File: src/rtl/note_period_table_mc.sv
// note_period_table_mc: multi-channel note-to-period converter.
// Top-octave table plus octave shift, shared by N_CH channels via round-robin.
module note_period_table_mc #(
  parameter int N_CH         = 4,
  parameter int NOTE_W       = 7,
  parameter int PER_W        = 16,
  parameter int NOTE_MIN     = 12,
  parameter int NOTE_MAX     = 119,
  parameter int RESET_PERIOD = 1804
) (
  input  logic                    clk,
  input  logic                    rstn,
  input  logic                    en,
  input  logic [N_CH-1:0]         req,
  input  logic [N_CH*NOTE_W-1:0]  note,
  output logic [N_CH-1:0]         ack,
  output logic [N_CH*PER_W-1:0]   period,
  output logic [N_CH-1:0]         upd,
  output logic [N_CH-1:0]         err,
  output logic                    busy
);

  localparam int RW = (N_CH > 1) ? $clog2(N_CH) : 1;
  localparam int SW = PER_W + 18;
  localparam logic [NOTE_W-1:0] NMIN = NOTE_W'(NOTE_MIN);
  localparam logic [NOTE_W-1:0] NMAX = NOTE_W'(NOTE_MAX);
  localparam logic [NOTE_W-1:0] TWELVE = NOTE_W'(12);

  typedef enum logic [1:0] {IDLE, DIV, CALC} state_t;

  state_t                      state_q, state_d;
  logic [RW-1:0]               rr_q, rr_d;
  logic [RW-1:0]               ch_q, ch_d;
  logic [NOTE_W-1:0]           d_q, d_d;
  logic [NOTE_W-1:0]           q_q, q_d;
  logic                        oor_q, oor_d;
  logic [N_CH-1:0][PER_W-1:0]  period_q, period_d;
  logic [N_CH-1:0]             err_q, err_d;
  logic [N_CH-1:0]             ack_q, ack_d;
  logic [N_CH-1:0]             upd_q, upd_d;

  logic                        gnt_found;
  logic [RW-1:0]               gnt_ch;
  logic [NOTE_W-1:0]           gnt_note;
  logic [SW-1:0]               sum;
  logic [SW-1:0]               rnd;
  logic [SW-1:0]               shifted;
  logic [PER_W-1:0]            calc_p;

  function automatic logic [16:0] tbl(input logic [3:0] i);
    case (i)
      4'd0:    tbl = 17'd48537;
      4'd1:    tbl = 17'd45812;
      4'd2:    tbl = 17'd43241;
      4'd3:    tbl = 17'd40814;
      4'd4:    tbl = 17'd38524;
      4'd5:    tbl = 17'd36361;
      4'd6:    tbl = 17'd34321;
      4'd7:    tbl = 17'd32394;
      4'd8:    tbl = 17'd30576;
      4'd9:    tbl = 17'd28860;
      4'd10:   tbl = 17'd27240;
      4'd11:   tbl = 17'd25711;
      default: tbl = 17'd0;
    endcase
  endfunction

  // round-robin pick: first requesting channel at or after rr
  always_comb begin
    int idx;
    idx       = 0;
    gnt_found = 1'b0;
    gnt_ch    = '0;
    for (int i = 0; i < N_CH; i++) begin
      idx = int'(rr_q) + i;
      if (idx >= N_CH) idx = idx - N_CH;
      if (!gnt_found && req[idx]) begin
        gnt_found = 1'b1;
        gnt_ch    = RW'(idx);
      end
    end
  end

  assign gnt_note = note[int'(gnt_ch)*NOTE_W +: NOTE_W];

  // table lookup and rounded octave shift
  always_comb begin
    sum     = SW'(tbl(d_q[3:0]));
    rnd     = (q_q == '0) ? '0 : (SW'(1) << (q_q - 1'b1));
    sum     = sum + rnd;
    shifted = sum >> q_q;
    calc_p  = shifted[PER_W-1:0];
  end

  // next-state and datapath control
  always_comb begin
    state_d  = state_q;
    rr_d     = rr_q;
    ch_d     = ch_q;
    d_d      = d_q;
    q_d      = q_q;
    oor_d    = oor_q;
    period_d = period_q;
    err_d    = err_q;
    ack_d    = '0;
    upd_d    = '0;
    unique case (state_q)
      IDLE: begin
        // no grant in the ack cycle: the finished requester still holds req
        if (en && gnt_found && ack_q == '0) begin
          ch_d    = gnt_ch;
          rr_d    = (int'(gnt_ch) == N_CH - 1) ? '0 : gnt_ch + RW'(1);
          oor_d   = (gnt_note < NMIN) || (gnt_note > NMAX);
          d_d     = gnt_note - NMIN;
          q_d     = '0;
          state_d = ((gnt_note < NMIN) || (gnt_note > NMAX)) ? CALC : DIV;
        end
      end
      DIV: begin
        if (d_q >= TWELVE) begin
          d_d = d_q - TWELVE;
          q_d = q_q + 1'b1;
        end else begin
          state_d = CALC;
        end
      end
      CALC: begin
        period_d[ch_q] = oor_q ? '0 : calc_p;
        err_d[ch_q]    = oor_q;
        ack_d[ch_q]    = 1'b1;
        upd_d[ch_q]    = 1'b1;
        state_d        = IDLE;
      end
      default: state_d = IDLE;
    endcase
  end

  // state and per-channel result registers
  always_ff @(posedge clk or negedge rstn) begin
    if (!rstn) begin
      state_q <= IDLE;
      rr_q    <= '0;
      ch_q    <= '0;
      d_q     <= '0;
      q_q     <= '0;
      oor_q   <= 1'b0;
      for (int i = 0; i < N_CH; i++) period_q[i] <= PER_W'(RESET_PERIOD);
      err_q   <= '0;
      ack_q   <= '0;
      upd_q   <= '0;
    end else begin
      state_q  <= state_d;
      rr_q     <= rr_d;
      ch_q     <= ch_d;
      d_q      <= d_d;
      q_q      <= q_d;
      oor_q    <= oor_d;
      period_q <= period_d;
      err_q    <= err_d;
      ack_q    <= ack_d;
      upd_q    <= upd_d;
    end
  end

  assign period = period_q;
  assign ack    = ack_q;
  assign upd    = upd_q;
  assign err    = err_q;
  assign busy   = (state_q != IDLE);

endmodule

File: config.mk
export PLATFORM = asap7
export DESIGN_NAME = note_period_table_mc
export DESIGN_NICKNAME = d
export VERILOG_FILES = /design/src/rtl/note_period_table_mc.sv
export SDC_FILE = /design/constraint.sdc
export NUM_CORES = 1
export LEC_CHECK = 0
export ABC_CLOCK_PERIOD_IN_PS = 640
export BUFFER_PORTS_ARGS = -buffer_cell BUFx4_ASAP7_75t_R
export CAP_MARGIN = 0
export CELL_PAD_IN_SITES_DETAIL_PLACEMENT = 0
export CELL_PAD_IN_SITES_GLOBAL_PLACEMENT = 1
export CORE_UTILIZATION = 47
export CORNER = TC
export CTS_BUF_LIST = BUFx2_ASAP7_75t_R BUFx4_ASAP7_75t_R BUFx8_ASAP7_75t_R
export DETAILED_ROUTE_END_ITERATION = 10
export PLACE_DENSITY_LB_ADDON = 0.25
export SETUP_SLACK_MARGIN = 30.0
export SLEW_MARGIN = 10
export SYNTH_ARGS = -nofsm -noshare
export SYNTH_HDL_FRONTEND = slang
export SYNTH_SLANG_ARGS = --single-unit
File: constraint.sdc
# times in ps, capacitances in fF
create_clock -name clk -period 640 [get_ports clk]
set_clock_uncertainty 5 [all_clocks]
set_input_delay 64 -clock clk [delete_from_list [all_inputs] [get_ports clk]]
set_output_delay 64 -clock clk [all_outputs]
set_load 5 [all_outputs]
==> results.toml <==
[sta]
timing.final.crit_period_ps = 591.3
worst_hold_slack_ps = 12.03
grt_setup_unrepaired = "no"
final.period_utilization_pct = 92.39
totalNegativeSetupSlack_ps = 0
worst_slack_ps = 48.70
achievable-frequency_mhz = 1691
timing_max_transition_violations_final = 0
timing.max_slew.rel_slack_pct = 39.01
hold_viol = 0
timing_worst_slew_pin_value_ps = 195.2
setup_violations = 0

[die]
rows = 54
fp.dieArea_um2 = 285.6
dieHeight_um = 16.90
boundaryPins = 112
core_region_area_um2 = 216.5
initial_core_utilization_pct = 48.19
die_w_um = 16.90

[clocking]
cts.sink_count = 93
clk_path_buf_depth = 2
num_cts_buffers = 9
clk_latency_ps = 69
tritoncts = "built"
cts_max_level = 3
holdBufCountCts = 0
worst_setup_hold_path_clk_slew_ps = 32
ctsRootBufferMaster = "BUFx4_ASAP7_75t_R"

[routing]
drtAntennaViolNets = 0
route.vias.total = 8052
detail_route.vias_per_cell = 7.280
drc = 0
firstDrtPassIters = 4
postRouteWirelength_mm = 2.404
drt-initial-drc-count = 158
avgRoutedWirePerCell_um = 2.174

[critical_path]
timing.critical_path.slowest_cell_delay_ps = 83
crit_path_end_kind = "flip-flop"
worst_flop_to_flop_path_endpoint = "period[0]"
timing.critical_path.mode_cell = "AND2x2_ASAP7_75t_R"
crit_family = "compound AO/OA/AOI/OAI gates"
timing_worst_setup_path_type = "reg -> reg"
timing.critical_path.cells = "AND2x2 > AND4x2 > OR2x2 > AND2x2 > OA211x2 > FAx1 > INVx1 > FAx1 > XNOR2x2 > XNOR2x2 > OA21x2 > AO21x1 > AND2x2 > OA211x2 > AO221x1 > OA21x2"
worstPathMaxFanout = 6
timing.rr.start = "q_q[5]"
cp_data_arrival_time_ps = 650
ff2ff_path_depth = 16
timing.critical_path.slowest_stage_cell = "DFFASRHQNx1_ASAP7_75t_R"
worstSetupStartpointType = "flip-flop"
cp_data_required_time_ps = 699
reg2reg_setup_slack_ps = 49
worst-path-buf-inv = 1

[global_routing]
grt_pass1_wl_mm = 3.743
grt_use_total_pct = 10.16
grt-ovfl-total = 0
grt_start_max_net_pins = 54
vias_in_the_first_global_route = 7104

[layout]
layout.cells.most_common_list = "BUFx4_ASAP7_75t_R, INVx1_ASAP7_75t_R, DFFASRHQNx1_ASAP7_75t_R, TIEHIx1_ASAP7_75t_R, AND2x2_ASAP7_75t_R"
n_fill_cell = 1195
number_of_nets_in_the_final_layout = 1030
layout.cells.most_common = "BUFx4_ASAP7_75t_R"
multi_input_area_um2 = 61.29
drive_above_1_share_pct = 37.78
post-route-cell-area_um2 = 123.6
finalNonFillerCells = 1106
area_delta_synth_final_pct = 18.42
seq_area_um2 = 35.25
antenna-diode-count = 0

[place]
place_inst = 1084
buffer_ports.inserted = 111
place_area_um2 = 120.7
place_ws_ps = 53.86
gp_congestion = 0.5978
hpwl_after_detailed_placement_mm = 1.852

[yosys]
avgSynthCellArea_um2 = 0.1301
yosys_most_used_dff = "DFFASRHQNx1_ASAP7_75t_R"
synth_cell_type_count = 50
netlist_instances = 802
synth.yosys.warnings = 1
synth_seq_cells = 93
synth_sequential_area_ratio_pct = 33.79
synth_async_sr_flop_share_pct = 100.0
area_of_the_mapped_netlist_um2 = 104.3

[pwr]
power.static_leakage_nw = 97.38
cellPowerDensity_nw_per_um2 = 11520
ir_drop_mv = 2.835

[min_path]
timing.hold.worst.class = "in -> async"

[flow_run]
cap_viol_max_count = 0

[outcome]
status = "finished clean"
==> power breakdown <==
group	switching, mW	leakage (nW)	internal (mW)
registers	0.0483	14.5	0.239
logic	0.572	80.8	0.460
clock network	0.0703	2.10	0.0336
==> synthesized netlist by cell type, drive strengths merged, types with 4 or more instances <==
master / instances / area [um2]
BUF: 42 / 3.324
AOI211: 6 / 1.050
OA21: 41 / 4.184
OAI21: 22 / 2.566
OR2: 20 / 1.750
AND5: 8 / 1.458
OAI22: 17 / 2.479
NOR2: 22 / 1.925
OA221: 4 / 0.9331
NAND2: 61 / 5.336
AO221: 6 / 0.8894
DFFASRHQN: 93 / 35.25
OR3: 28 / 2.449
AND2: 83 / 7.319
AO31: 8 / 1.866
OA211: 26 / 3.033
AND3: 39 / 3.426
AOI21: 18 / 2.100
AND4: 13 / 1.341
XNOR2: 19 / 3.047
XOR2: 11 / 1.779
AO21: 73 / 6.401
AOI221: 4 / 0.8165
INV: 102 / 4.476
AO22: 6 / 0.7873
OR4: 6 / 0.6415
AO32: 5 / 0.5832
==> cell families after synthesis <==
group                      count (synthesis)  synth area share [%]
AOI/OAI and AO/OA                        246                 28.26
buffers and inverters                    144                 7.476
xor gates and xnor gates                  30                 4.625
adders and majority gates                  5                0.7686
other                                      1               0.04192
DFF                                       93                 33.79
and+or+nand+nor                          283                 25.04
==> final cells by class <==
| type | instances | share of cell area [%] |
|---|---|---|
| Clock buffer | 9 | 0.7435 |
| Clock inverter | 7 | 1.133 |
| Inverter | 102 | 3.623 |
| Multi-Input combinational cell | 564 | 49.61 |
| Sequential cell | 93 | 28.53 |
| Tap cell | 108 | 2.549 |
| Tie cell | 93 | 3.292 |
| Timing Repair Buffer | 130 | 10.51 |
==> worst max path at each step <==
| stage | startpoint | to | slack (ps) | cells after the start |
|---|---|---|---|---|
| 6_report | q_q[5] | period[0] | 49 | 16 |
| 5_1_grt | q_q[5] | period[0] | 31 | 16 |
| 4_1_cts | q_q[5] | period[4] | 46 | 15 |
| 3_5_place_dp | q_q[5] | period[4] | 54 | 15 |
| 3_3_place_gp | q_q[5] | period[0] | 60 | 16 |
| 2_1_floorplan | q_q[3] | period[0] | 65 | 17 |
==> repair_timing <==
item	4_1_cts	5_1_grt
setup endpoints to repair	0	8
setup buffers	0	6
gates resized for setup	0	1
==> state kept, by name, indices dropped and copies added, names as in the netlist <==
name,cells
upd,4
d_q,7
q_q,7
period,64
ch_q,2
state_q,2
rr_q,2
oor_q,1
err,4
==> per-stage QoR <==
stage	total power [mW]	utilization (%)
after floorplan	1.144	-
after global placement	1.319	55.72
after detailed placement	1.322	55.72
after CTS	1.423	56.79
after global routing	1.476	57.06
final	1.423	57.06
==> layer usage <==
layer,routed length (um),global-route usage [%],vias to the layer above
M1,-,-,3043
M2,908,24.40,4410
M3,1184,20.67,533
M4,261,2.746,66
M5,49,1.629,0
M6,0,0,0
M7,0,0,-
(Power assumes the default switching activity.)
